**config.mk**
```make
export PLATFORM = ihp-sg13g2
export DESIGN_NAME = pc_sequencer
export DESIGN_NICKNAME = d
export VERILOG_FILES = /design/src/rtl/pc_seq_pkg.sv /design/src/rtl/pc_npc_pair.sv /design/src/rtl/pc_sequencer.sv
export SDC_FILE = /design/constraint.sdc
export NUM_CORES = 1
export LEC_CHECK = 0
export BUFFER_PORTS_ARGS = -buffer_cell sg13g2_buf_4
export CORE_MARGIN = 35
export CORE_UTILIZATION = 53
export DETAILED_ROUTE_END_ITERATION = 12
export GPL_TIMING_DRIVEN = 1
export PLACE_DENSITY = 0.83
export SYNTH_ARGS = -nofsm -noshare
export SYNTH_HDL_FRONTEND = slang
export SYNTH_HIERARCHICAL = 1
export SYNTH_SLANG_ARGS = --single-unit
```
**constraint.sdc**
```tcl
create_clock -name clk -period 2.8 [get_ports clk]
set_clock_uncertainty 0.15 [all_clocks]
set_input_delay 0.56 -clock clk [delete_from_list [all_inputs] [get_ports clk]]
set_output_delay 0.56 -clock clk [all_outputs]
set_load 0.005 [all_outputs]
```
**src/rtl/pc_seq_pkg.sv**
```systemverilog
// Shared types and constants for the PC/nPC sequencer.
package pc_seq_pkg;

  typedef enum logic [1:0] {
    StBoot = 2'b00,
    StRun  = 2'b01,
    StHold = 2'b10
  } state_e;

  localparam logic [1:0] PC_SEL_SEQ  = 2'b00;
  localparam logic [1:0] PC_SEL_TA   = 2'b01;
  localparam logic [1:0] PC_SEL_ALU  = 2'b10;
  localparam logic [1:0] PC_SEL_TRAP = 2'b11;

  localparam int unsigned DEF_INSTR_BYTES = 4;

endpackage

```
**src/rtl/pc_npc_pair.sv**
```systemverilog
// PC/nPC register pair with load enable and a 4-way nPC source mux.
module pc_npc_pair
  import pc_seq_pkg::*;
#(
  parameter int unsigned      WIDTH       = 32,
  parameter logic [WIDTH-1:0] RESET_PC    = '0,
  parameter int unsigned      INSTR_BYTES = DEF_INSTR_BYTES
) (
  input  logic             clk,
  input  logic             clr,
  input  logic             le,
  input  logic [1:0]       sel,
  input  logic [WIDTH-1:0] ta,
  input  logic [WIDTH-1:0] alu,
  input  logic [WIDTH-1:0] trap_vec,
  output logic [WIDTH-1:0] pc,
  output logic [WIDTH-1:0] npc
);

  localparam logic [WIDTH-1:0] Step      = WIDTH'(INSTR_BYTES);
  localparam logic [WIDTH-1:0] AlignMask = ~WIDTH'(3);

  logic [WIDTH-1:0] pc_q, npc_q, pc_d, npc_d, trap_al;

  always_comb begin
    trap_al = trap_vec & AlignMask;
    pc_d    = npc_q;
    npc_d   = npc_q + Step;
    case (sel)
      PC_SEL_TA:   npc_d = ta & AlignMask;
      PC_SEL_ALU:  npc_d = alu & AlignMask;
      // Traps have no delay slot: both registers jump to the vector.
      PC_SEL_TRAP: begin
        pc_d  = trap_al;
        npc_d = trap_al + Step;
      end
      default:     npc_d = npc_q + Step;
    endcase
  end

  always_ff @(posedge clk) begin
    if (!clr) begin
      pc_q  <= RESET_PC;
      npc_q <= RESET_PC + Step;
    end else if (le) begin
      pc_q  <= pc_d;
      npc_q <= npc_d;
    end
  end

  assign pc  = pc_q;
  assign npc = npc_q;

endmodule

```
**src/rtl/pc_sequencer.sv**
```systemverilog
// SPARC fetch sequencer: picks the next-nPC source, handles delayed branches and annulment.
module pc_sequencer
  import pc_seq_pkg::*;
#(
  parameter int unsigned      WIDTH       = 32,
  parameter logic [WIDTH-1:0] RESET_PC    = '0,
  parameter int unsigned      INSTR_BYTES = DEF_INSTR_BYTES
) (
  input  logic             clk,
  input  logic             clr,
  input  logic             stall,
  input  logic             br_taken,
  input  logic             br_uncond,
  input  logic             br_annul,
  input  logic             br_valid,
  input  logic [WIDTH-1:0] ta,
  input  logic             jmpl_valid,
  input  logic [WIDTH-1:0] alu_out,
  input  logic             trap_req,
  input  logic [WIDTH-1:0] trap_vec,
  output logic [WIDTH-1:0] pc,
  output logic [WIDTH-1:0] npc,
  output logic             pc_le,
  output logic [1:0]       pc_mux_sel,
  output logic             squash,
  output logic             fetch_valid,
  output logic             misalign
);

  state_e     state_q;
  logic       pc_le_q, squash_q, fetch_valid_q, misalign_q;
  logic [1:0] sel_q;

  logic       upd, br_live, annul_d, target_mis;
  logic [1:0] sel_d;

  always_comb begin
    upd        = (state_q != StBoot) && (!stall || trap_req);
    // A branch sitting in an annulled slot is not executed.
    br_live    = br_valid && !squash_q;
    sel_d      = PC_SEL_SEQ;
    target_mis = 1'b0;
    annul_d    = 1'b0;
    if (trap_req) begin
      sel_d      = PC_SEL_TRAP;
      target_mis = |trap_vec[1:0];
    end else if (jmpl_valid) begin
      sel_d      = PC_SEL_ALU;
      target_mis = |alu_out[1:0];
    end else begin
      if (br_live && br_taken) begin
        sel_d      = PC_SEL_TA;
        target_mis = |ta[1:0];
      end
      annul_d = br_live && br_annul && (!br_taken || br_uncond);
    end
  end

  always_ff @(posedge clk) begin
    if (!clr) begin
      state_q       <= StBoot;
      pc_le_q       <= 1'b0;
      sel_q         <= PC_SEL_SEQ;
      squash_q      <= 1'b0;
      fetch_valid_q <= 1'b0;
      misalign_q    <= 1'b0;
    end else begin
      pc_le_q    <= upd;
      misalign_q <= upd && target_mis;
      if (upd) begin
        sel_q    <= sel_d;
        squash_q <= annul_d;
      end
      case (state_q)
        StBoot: begin
          state_q       <= StRun;
          fetch_valid_q <= 1'b1;
        end
        StRun, StHold: state_q <= (stall && !trap_req) ? StHold : StRun;
        default: begin
          state_q       <= StBoot;
          fetch_valid_q <= 1'b0;
        end
      endcase
    end
  end

  pc_npc_pair #(
    .WIDTH       (WIDTH),
    .RESET_PC    (RESET_PC),
    .INSTR_BYTES (INSTR_BYTES)
  ) u_pair (
    .clk      (clk),
    .clr      (clr),
    .le       (upd),
    .sel      (sel_d),
    .ta       (ta),
    .alu      (alu_out),
    .trap_vec (trap_vec),
    .pc       (pc),
    .npc      (npc)
  );

  assign pc_le       = pc_le_q;
  assign pc_mux_sel  = sel_q;
  assign squash      = squash_q;
  assign fetch_valid = fetch_valid_q;
  assign misalign    = misalign_q;

endmodule

```
==> out/qor.yml, run 1 <==
outcome: "finished with violations"
violations: "fanout limit"
grt_pass1_wl_um: 37200
track_usage: 0.0865
die_h_um: 195
root_buffer: "buf_4"
finalInstanceArea_um2: 11700
dr_wl_metal4_um: 1210
min_from: "squash"
clkPwrFrac: 0.271
arrival_ns: 2.59
maxSlewHeadroom: 0.863
reg2regPathDepth: 13
postSynthAreaPerCell_um2: 15.4
fmax_mhz: 394
core_um2: 15100
drt_wl_total_um: 25400
power.leakage_nw: 303
hold_buffers: 0
antenna_found_initial: 0
finalNonFillerCells: 823
switching_share: 0.214
fp.dieW_um: 195
viasPerCell: 5.87
r2r_slack_ns: 0.36
dpl.hpwl_um: 21600
worst-path-buf-inv: 5
synth_area_um2: 8310
maxCapViolations: 0
p_int_mw: 2.14
gp_congestion: 0.598
crit_required_ns: 2.85
io_pins: 175
hold_depth: 2
power.switching_uw: 584
postCtsSetupBuffers: 0
overflow: 0
seq_area_frac_synth: 0.401
cts.sinks: 68
antenna_left: 0
p_seq_frac: 0.536
drcViolationCount: 0
vias: 4830
min_path_type: "reg -> reg"
clkTransAtPathRegs_ns: 0.03
rsz0062_at_grt: "false"
start_util: 0.550
clk_latency_ns: 0.33
grt_pass1_vias: 4789
ys_types: 43
nFillCells: 660
critPathMaxFanout: 8
num_tap_cells: 0
dp_cells: 794
hold_end: "squash"
synth_area_leaders: "dfrbpq_1 40%, mux2_1 9.8%, o21ai_1 5.4%"
clk_path_buf_depth: 2
p_per_area_nw_per_um2: 232
p_total_mw: 2.72
hold_violations: 0
routed-wl-metal3_um: 11200
setup_viol: 0
timing.rr.end: "u_pair/npc[31]"
crit_path_start_kind: "input port"
critPathCaptureType: "flop"
max_stage_delay_ns: 0.29
syn_inst: 541
drive_above_1_share: 0.248
drt_pre_antenna_iters: 4
area.growth.synth_to_final_pct: 41.1
final_nets: 918
comb_power_share: 0.193
crit_family: "simple AND/OR/NAND/NOR gates"
vdd_ir_drop_max_mv: 3.94
synth_top_cell_area_share: 0.401
rows: 32
synth_largest_area_cell: "dfrbpq_1"
cts_buffers: 17
die_area_um2: 38100
cts_tree: "built"
fin_crit_ns: 2.54
crit_chain: "buf_4, inv_1, nand4_1, nor2b_1, inv_1, and2_2, buf_2, buf_1, mux2_1, nand3_1, nor4_1, a21o_1, nand3_1, a21oi_1"
drt_iter0_drc: 312
fanout_violations: 1
wl_metal2_um: 13000
period_share: 0.906
ys.warnings.count: 4
worst_pin_slew_ns: 0.344
crit_slowest_cell: "nor4_1"
ys.flop_type: "dfrbpq_1"
h-tree-depth: 4
grt_max_degree: 17
path_class: "in -> reg"
wl_per_cell_um: 30.9
dpl_cell_area_um2: 11300
regArea_um2: 3330
ys_ff_latch: 68
n_antenna_cell: 0
multi_input_area_um2: 4470
final-max-slew-violation-count: 0
portBuffers: 170
cts_resized: 0
r2r-start: "squash"
==> per-stage QoR <==
step,setup TNS [ns],worst slack (ns),hold WS (ns),utilization
floorplan,0,0.527,0.138,-
global placement,0,0.0792,0.150,0.746
detailed placement,-0.0241,-0.0241,0.170,0.746
CTS,0,0.292,0.180,0.777
global route,0,0.0323,0.193,0.777
finish,0,0.264,0.183,0.777
==> layer usage <==
layer / vias to the layer above / share of wire / track usage
Metal1: 2438 / - / -
Metal2: 2201 / 0.51 / 0.218
Metal3: 188 / 0.44 / 0.135
Metal4: 3 / 0.048 / 0.00202
Metal5: - / 0.00075 / 0
==> Yosys cell counts (all sizes together) (8+ instances only) <==
| cell | n |
|---|---|
| a21oi | 46 |
| a22oi | 29 |
| and2 | 48 |
| buf | 45 |
| dfrbpq | 68 |
| mux2 | 45 |
| nand2 | 52 |
| nand3 | 19 |
| nand4 | 17 |
| nor2 | 39 |
| nor2b | 11 |
| o21ai | 49 |
| xnor2 | 16 |
| xor2 | 8 |
==> logic make-up after synthesis <==
group,count (synthesis),synth area share
xor+xnor,24,0.0419
flops,68,0.401
compound gates,132,0.155
buf+inv,52,0.0583
mux,47,0.107
simple gates,215,0.234
other cells,3,0.00262
==> area by class of cell <==
cell class,count,share of cell area
inverters,7,0.00325
flip-flops and latches,68,0.284
tie cells,72,0.0446
clock inverters,12,0.00557
clock buffers,17,0.0334
multi-input cells,418,0.381
repair buffers,229,0.248
==> worst max-delay path by stage <==
stage | endpoint | startpoint | cells past startpoint | slack, ns
CTS | u_pair/npc[31] | jmpl_valid | 14 | 0.29
global placement | u_pair/npc[31] | jmpl_valid | 15 | 0.08
global route | u_pair/npc[31] | jmpl_valid | 14 | 0.03
floorplan | u_pair/npc[28] | jmpl_valid | 14 | 0.53
detailed placement | u_pair/npc[31] | jmpl_valid | 14 | -0.02
finish | u_pair/npc[31] | jmpl_valid | 14 | 0.26
==> cell usage in the layout (no fill, tap or decap), types with 3 or more instances in the layout <==
master / count
inv_1: 19
a22oi_1: 29
o21ai_1: 49
and3_1: 4
or3_1: 3
nand3_1: 19
buf_1: 57
nor2_1: 37
nand4_1: 17
nand2_1: 51
xor2_1: 8
nor3_2: 4
nor2b_1: 10
mux2_1: 45
tiehi: 68
a21o_1: 6
buf_4: 172
buf_8: 16
a21oi_1: 45
dfrbpq_1: 68
nor3_1: 3
and2_1: 47
tielo: 4
xnor2_1: 16
==> worst min-delay path, cell delays in order, from the launching register on <==
cell	delay [ns]
dfrbpq_1	0.19
nand2_1	0.04
o21ai_1	0.06
==> registers in the layout, summed over array words and instances, names as in the netlist <==
register	count
fetch_valid	1
misalign	1
pc_le	1
pc_mux_sel	2
squash	1
state_q	2
u_pair/npc	30
u_pair/pc	30
==> power by group through the flow <==
stage / combinational, mW / sequential (mW) / clock (mW)
6_report: 0.526 / 1.46 / 0.738
5_1_grt: 0.573 / 1.47 / 0.796
4_1_cts: 0.526 / 1.46 / 0.749
3_5_place_dp: 0.521 / 1.47 / 0
3_3_place_gp: 0.508 / 1.47 / 0
2_1_floorplan: 0.273 / 1.46 / 0
Power figures use the tool's default switching activity.
==> run 2: changes to the inputs <==
--- a/config.mk
+++ b/config.mk
@@ -6,11 +6,13 @@
 export NUM_CORES = 1
 export LEC_CHECK = 0
 export BUFFER_PORTS_ARGS = -buffer_cell sg13g2_buf_4
+export CELL_PAD_IN_SITES_DETAIL_PLACEMENT = 1
+export CELL_PAD_IN_SITES_GLOBAL_PLACEMENT = 1
 export CORE_MARGIN = 35
-export CORE_UTILIZATION = 53
+export CORE_UTILIZATION = 40
 export DETAILED_ROUTE_END_ITERATION = 12
 export GPL_TIMING_DRIVEN = 1
-export PLACE_DENSITY = 0.83
+export PLACE_DENSITY_LB_ADDON = 0.1
 export SYNTH_ARGS = -nofsm -noshare
 export SYNTH_HDL_FRONTEND = slang
 export SYNTH_HIERARCHICAL = 1
==> out/qor.yml, run 2 (synthesis results as in run 1) <==
portBuffers: 170  # unchanged
pre_cts_ws_ns: 0.0841  # was -0.0241 ns
reg2regPathDepth: 12  # was 13
setup_ws_ns: 0.407  # was 0.264 ns
clkPwrFrac: 0.384  # was 0.271
n_antenna_cell: 0  # unchanged
grt_pass1_wl_um: 40500  # was 37200 um
drt_iter0_drc: 267  # was 312
critPathCaptureType: "flop"  # unchanged
comb_power_share: 0.165  # was 0.193
cts_tree: "built"  # unchanged
viasPerCell: 5.89  # was 5.87
postCtsSetupBuffers: 0  # unchanged
hold_violations: 0  # unchanged
finalInstanceArea_um2: 12100  # was 11700 um2
clkTransAtPathRegs_ns: 0.03  # about the same
num_tap_cells: 0  # unchanged
dpl.hpwl_um: 23300  # was 21600 um
max_stage_delay_ns: 0.29  # about the same
crit_slowest_cell: "nor4_2"  # was nor4_1
crit_chain: "buf_4, inv_1, nand4_1, nor2b_1, inv_1, nand2_2, mux2_1, nor4_2, nand4_1, buf_1, o21ai_1, nand3b_1, a21oi_1"  # was buf_4, inv_1, nand4_1, nor2b_1, inv_1, and2_2, buf_2, buf_1, mux2_1, nand3_1, nor4_1, a21o_1, nand3_1, a21oi_1
violations: "fanout limit"  # unchanged
die_area_um2: 45800  # was 38100 um2
min_from: "squash"  # unchanged
dp_cells: 794  # unchanged
power.leakage_nw: 513  # was 303 nW
nFillCells: 1367  # was 660
final_nets: 918  # unchanged
r2r-start: "squash"  # unchanged
io_pins: 175  # unchanged
h-tree-depth: 4  # unchanged
p_int_mw: 2.57  # was 2.14 mW
finalNonFillerCells: 823  # unchanged
vdd_ir_drop_max_mv: 10.0  # was 3.94 mV
overflow: 0  # unchanged
dpl_cell_area_um2: 11300  # about the same
hold_end: "squash"  # unchanged
fmax_mhz: 418  # was 394 MHz
clk_latency_ns: 0.30  # was 0.33 ns
core_um2: 20100  # was 15100 um2
drt_wl_total_um: 27900  # was 25400 um
fp.dieW_um: 214  # was 195 um
maxSlewHeadroom: 0.802  # was 0.863
arrival_ns: 2.41  # was 2.59 ns
path_class: "in -> reg"  # unchanged
track_usage: 0.0806  # was 0.0865
tns_ns: 0  # unchanged
p_total_mw: 3.24  # was 2.72 mW
gp_congestion: 0.581  # was 0.598
p_seq_frac: 0.451  # was 0.536
die_h_um: 214  # was 195 um
fin_crit_ns: 2.39  # was 2.54 ns
final_cell_mix: "170 x buf_4, 68 x dfrbpq_1, 68 x tiehi, 56 x buf_1, 51 x nand2_1"  # was 172 x buf_4, 68 x dfrbpq_1, 68 x tiehi, 57 x buf_1, 51 x nand2_1
min_path_type: "reg -> reg"  # unchanged
rows: 37  # was 32
final_common_cell: "buf_4"  # unchanged
vias: 4850  # was 4830
final-max-slew-violation-count: 0  # unchanged
start_util: 0.412  # was 0.550
hold_buffers: 0  # unchanged
antenna_left: 0  # unchanged
switching_share: 0.209  # was 0.214
p_per_area_nw_per_um2: 269  # was 232 nW/um2
drive_above_1_share: 0.249  # was 0.248
cts_resized: 0  # unchanged
rsz0062_at_grt: "false"  # unchanged
cts.sinks: 68  # unchanged
period_share: 0.855  # was 0.906
drcViolationCount: 0  # unchanged
setup_viol: 0  # unchanged
area.growth.synth_to_final_pct: 45.4  # was 41.1%
cts_buffers: 17  # unchanged
crit_required_ns: 2.82  # was 2.85 ns
timing.rr.end: "u_pair/npc[28]"  # was u_pair/npc[31]
outcome: "finished with violations"  # unchanged
critPathMaxFanout: 7  # was 8
antenna_found_initial: 0  # unchanged
grt_pass1_vias: 5088  # was 4789
drt_pre_antenna_iters: 4  # unchanged
root_buffer: "buf_8"  # was buf_4
grt_max_degree: 17  # unchanged
worst_pin_slew_ns: 0.497  # was 0.344 ns
fanout_violations: 1  # unchanged
power.switching_uw: 678  # was 584 uW
wl_per_cell_um: 34.0  # was 30.9 um
hold_depth: 2  # unchanged
crit_path_start_kind: "input port"  # unchanged
clk_path_buf_depth: 2  # unchanged
r2r_slack_ns: 0.52  # was 0.36 ns
maxCapViolations: 0  # unchanged
## run 2: changes by cell type in the layout (fill, tap and decap cells not counted)
cell	before	now
buf_1	57	56
buf_16	0	16
buf_2	1	3
buf_4	172	170
buf_8	16	1
## run 2: how the worst max path moves through the flow
stage	end	start	slack (ns)	depth (start not counted)
4_1_cts	u_pair/npc[15]	jmpl_valid	0.38	11
3_3_place_gp	u_pair/npc[12]	jmpl_valid	0.1	11
6_report	u_pair/npc[30]	jmpl_valid	0.41	13
5_1_grt	u_pair/npc[30]	jmpl_valid	0.20	13
2_1_floorplan	u_pair/npc[28]	jmpl_valid	0.53	14
3_5_place_dp	u_pair/npc[13]	jmpl_valid	0.08	11
## run 2: cell type report
type                       count  area, um2  share of cell area
multi-input combinational    418       4470               0.370
sequential                    68       3330               0.276
timing repair buffer         229       2900               0.240
clock buffer                  17        749              0.0620
tie                           72        523              0.0433
clock inverter                12       65.3             0.00541
inverter                       7       38.1             0.00316
## run 2: metrics by stage
step                      hold WS [ns]   util
after floorplan                  0.138      -
after global placement           0.153  0.559
after detailed placement         0.160  0.559
after CTS                        0.175  0.600
after global routing             0.196  0.600
final                            0.172  0.600
## run 2: layer usage
metal / up-vias / wire length [um] / GRT usage
Metal5: - / 11 / 0
Metal4: 2 / 575 / 0
Metal3: 98 / 12000 / 0.124
Metal2: 2305 / 15300 / 0.207
Metal1: 2445 / - / -
## run 2: critical path, delay by kind of cell
kind                   cells  cell delay, ns
and+or+nand+nor            6            0.98
muxes                      1            0.25
AOI/OAI and AO/OA          2            0.22
buffers and inverters      4            0.39
## run 2: power groups by stage
stage	logic (mW)	registers, mW	clock network [mW]
floorplan	0.273	1.46	0
global placement	0.520	1.47	0
detailed placement	0.532	1.47	0
CTS	0.538	1.46	1.26
global route	0.586	1.47	1.30
finish	0.535	1.46	1.25
==> run 3: changes to the inputs <==
--- a/config.mk
+++ b/config.mk
@@ -12,7 +12,9 @@
 export CORE_UTILIZATION = 40
 export DETAILED_ROUTE_END_ITERATION = 12
 export GPL_TIMING_DRIVEN = 1
+export MAX_ROUTING_LAYER = Metal4
 export PLACE_DENSITY_LB_ADDON = 0.1
+export SETUP_SLACK_MARGIN = 0.1
 export SYNTH_ARGS = -nofsm -noshare
 export SYNTH_HDL_FRONTEND = slang
 export SYNTH_HIERARCHICAL = 1
==> constraint.sdc (replaced) <==
create_clock -name clk -period 2.54 [get_ports clk]
set_clock_uncertainty 0.15 [all_clocks]
set_input_delay 0.508 -clock clk [delete_from_list [all_inputs] [get_ports clk]]
set_output_delay 0.508 -clock clk [all_outputs]
set_load 0.005 [all_outputs]
==> out/qor.yml, run 3 (synthesis results as in run 1) <==
period_share: 0.926
final_nets: 935  # was 918
drt_iter0_drc: 274  # was 267
power.leakage_nw: 502  # was 513 nW
vias: 4799  # was 4850
crit_start: "jmpl_valid"  # unchanged
root_buffer: "buf_8"  # unchanged
pre_cts_ws_ns: -0.00834  # was 0.0841 ns
drive_above_1_share: 0.252  # was 0.249
cts.sinks: 68  # unchanged
vdd_ir_drop_max_mv: 5.63  # was 10.0 mV
area.growth.synth_to_final_pct: 47.4  # was 45.4%
cts_tree: "built"  # unchanged
crit_chain: "buf_4, inv_1, nand4_1, nor2b_1, inv_1, and2_2, buf_8, o21ai_1, and3_1, nand4_1, buf_1, o21ai_1, nand3_1, a21oi_1"  # was buf_4, inv_1, nand4_1, nor2b_1, inv_1, nand2_2, mux2_1, nor4_2, nand4_1, buf_1, o21ai_1, nand3b_1, a21oi_1
clk_latency_ns: 0.30  # about the same
r2r_slack_ns: 0.26  # was 0.52 ns
track_usage: 0.111  # was 0.0806
grt_pass1_wl_um: 40700  # was 40500 um
r2r-start: "squash"  # unchanged
dpl.hpwl_um: 23600  # was 23300 um
antenna_found_initial: 0  # unchanged
grt_max_degree: 17  # unchanged
hold_depth: 2  # unchanged
power.switching_uw: 756  # was 678 uW
drt_wl_total_um: 28100  # was 27900 um
outcome: "finished with violations"  # unchanged
grt_pass1_vias: 5112  # was 5088
start_util: 0.412  # unchanged
core_um2: 20100  # unchanged
final-max-slew-violation-count: 0  # unchanged
finalInstanceArea_um2: 12200  # was 12100 um2
setup_viol: 0  # unchanged
n_antenna_cell: 0  # unchanged
fin_crit_ns: 2.35
final_cell_mix: "170 x buf_4, 68 x dfrbpq_1, 68 x tiehi, 67 x buf_1, 51 x nand2_1"  # was 170 x buf_4, 68 x dfrbpq_1, 68 x tiehi, 56 x buf_1, 51 x nand2_1
path_class: "in -> reg"  # unchanged
io_pins: 175  # unchanged
fanout_violations: 1  # unchanged
comb_power_share: 0.168  # was 0.165
arrival_ns: 2.36  # was 2.41 ns
final_common_cell: "buf_4"  # unchanged
portBuffers: 170  # unchanged
cts_buffers: 17  # unchanged
max_stage_delay_ns: 0.25  # was 0.29 ns
routed-wl-metal3_um: 12000  # about the same
dpl_cell_area_um2: 11400  # was 11300 um2
maxCapViolations: 0  # unchanged
die_area_um2: 45800  # unchanged
gp_congestion: 0.727  # was 0.581
hold_end: "squash"  # unchanged
violations: "fanout limit"  # unchanged
antenna_left: 0  # unchanged
clk_path_buf_depth: 2  # unchanged
p_int_mw: 2.84  # was 2.57 mW
setup_ws_ns: 0.188  # was 0.407 ns
clkTransAtPathRegs_ns: 0.03  # about the same
switching_share: 0.210  # was 0.209
critPathCaptureType: "flop"  # unchanged
rows: 37  # unchanged
p_total_mw: 3.59  # was 3.24 mW
fmax_mhz: 425
multi_input_area_um2: 4470  # about the same
h-tree-depth: 4  # unchanged
viasPerCell: 5.71  # was 5.89
rsz0062_at_grt: "false"  # unchanged
nFillCells: 1362  # was 1367
timing.rr.end: "u_pair/npc[29]"  # was u_pair/npc[28]
regArea_um2: 3330  # unchanged
fp.dieW_um: 214  # unchanged
reg2regPathDepth: 13  # was 12
crit_required_ns: 2.55  # was 2.82 ns
hold_violations: 0  # unchanged
drt_pre_antenna_iters: 4  # unchanged
die_h_um: 214  # unchanged
wl_per_cell_um: 33.5  # was 34.0 um
min_from: "squash"  # unchanged
min_path_type: "reg -> reg"  # unchanged
p_per_area_nw_per_um2: 293  # was 269 nW/um2
critPathMaxFanout: 8  # was 7
whs_ns: 0.165  # was 0.172 ns
dr_wl_metal4_um: 384  # was 575 um
maxSlewHeadroom: 0.872  # was 0.802
worst_pin_slew_ns: 0.320  # was 0.497 ns
wl_metal2_um: 15800  # was 15300 um
p_seq_frac: 0.449  # was 0.451
drcViolationCount: 0  # unchanged
num_tap_cells: 0  # unchanged
overflow: 0  # unchanged
crit_slowest_cell: "o21ai_1"  # was nor4_2
crit_path_start_kind: "input port"  # unchanged
clkPwrFrac: 0.383  # was 0.384
-- run 3: per-layer routing --
layer,up-vias,GRT usage,share of wire
Metal1,2473,-,-
Metal4,0,0.000477,0.014
Metal5,-,-,0
Metal3,78,0.123,0.43
Metal2,2248,0.207,0.56
-- run 3: through the flow --
| stage | utilization | cells | TNS [ns] |
|---|---|---|---|
| 2_1_floorplan | - | 610 | 0 |
| 3_3_place_gp | 0.566 | 807 | 0 |
| 3_5_place_dp | 0.566 | 807 | -0.00834 |
| 4_1_cts | 0.606 | 836 | 0 |
| 5_1_grt | 0.608 | 840 | 0 |
| 6_report | 0.608 | 840 | 0 |
-- run 3: power by group through the flow --
stage               clock network [mW]  registers (mW)  logic [mW]
finish                            1.38            1.61       0.604
global route                      1.43            1.62       0.659
CTS                               1.39            1.61       0.604
detailed placement                   0            1.62       0.597
global placement                     0            1.62       0.582
floorplan                            0            1.61       0.301
-- run 3: final cells by class --
class / count / share of cell area
Clock buffer: 17 / 0.0612
Clock inverter: 12 / 0.00533
Inverter: 7 / 0.00311
Multi-Input combinational cell: 418 / 0.365
Sequential cell: 68 / 0.272
Tie cell: 72 / 0.0427
Timing Repair Buffer: 246 / 0.250
-- run 3: worst max-delay path by stage --
stage,end,depth (start not counted)
3_3_place_gp,u_pair/npc[29],14
6_report,u_pair/npc[29],14
2_1_floorplan,u_pair/npc[28],14
4_1_cts,u_pair/npc[29],14
3_5_place_dp,u_pair/npc[29],14
5_1_grt,u_pair/npc[29],14
-- run 3: repair_timing --
item | in CTS | in global routing
endpoints found under the setup margin | 0 | 1
hold buffers | 0 | 0
setup buffers | 0 | 4
resized for setup | 0 | 2
endpoints found under the hold margin | 0 | 0
-- run 3: critical path, delay by kind of cell --
family	cells	cell delay (ns)
buf+inv	5	0.52
compound gates	3	0.51
simple gates	6	0.83
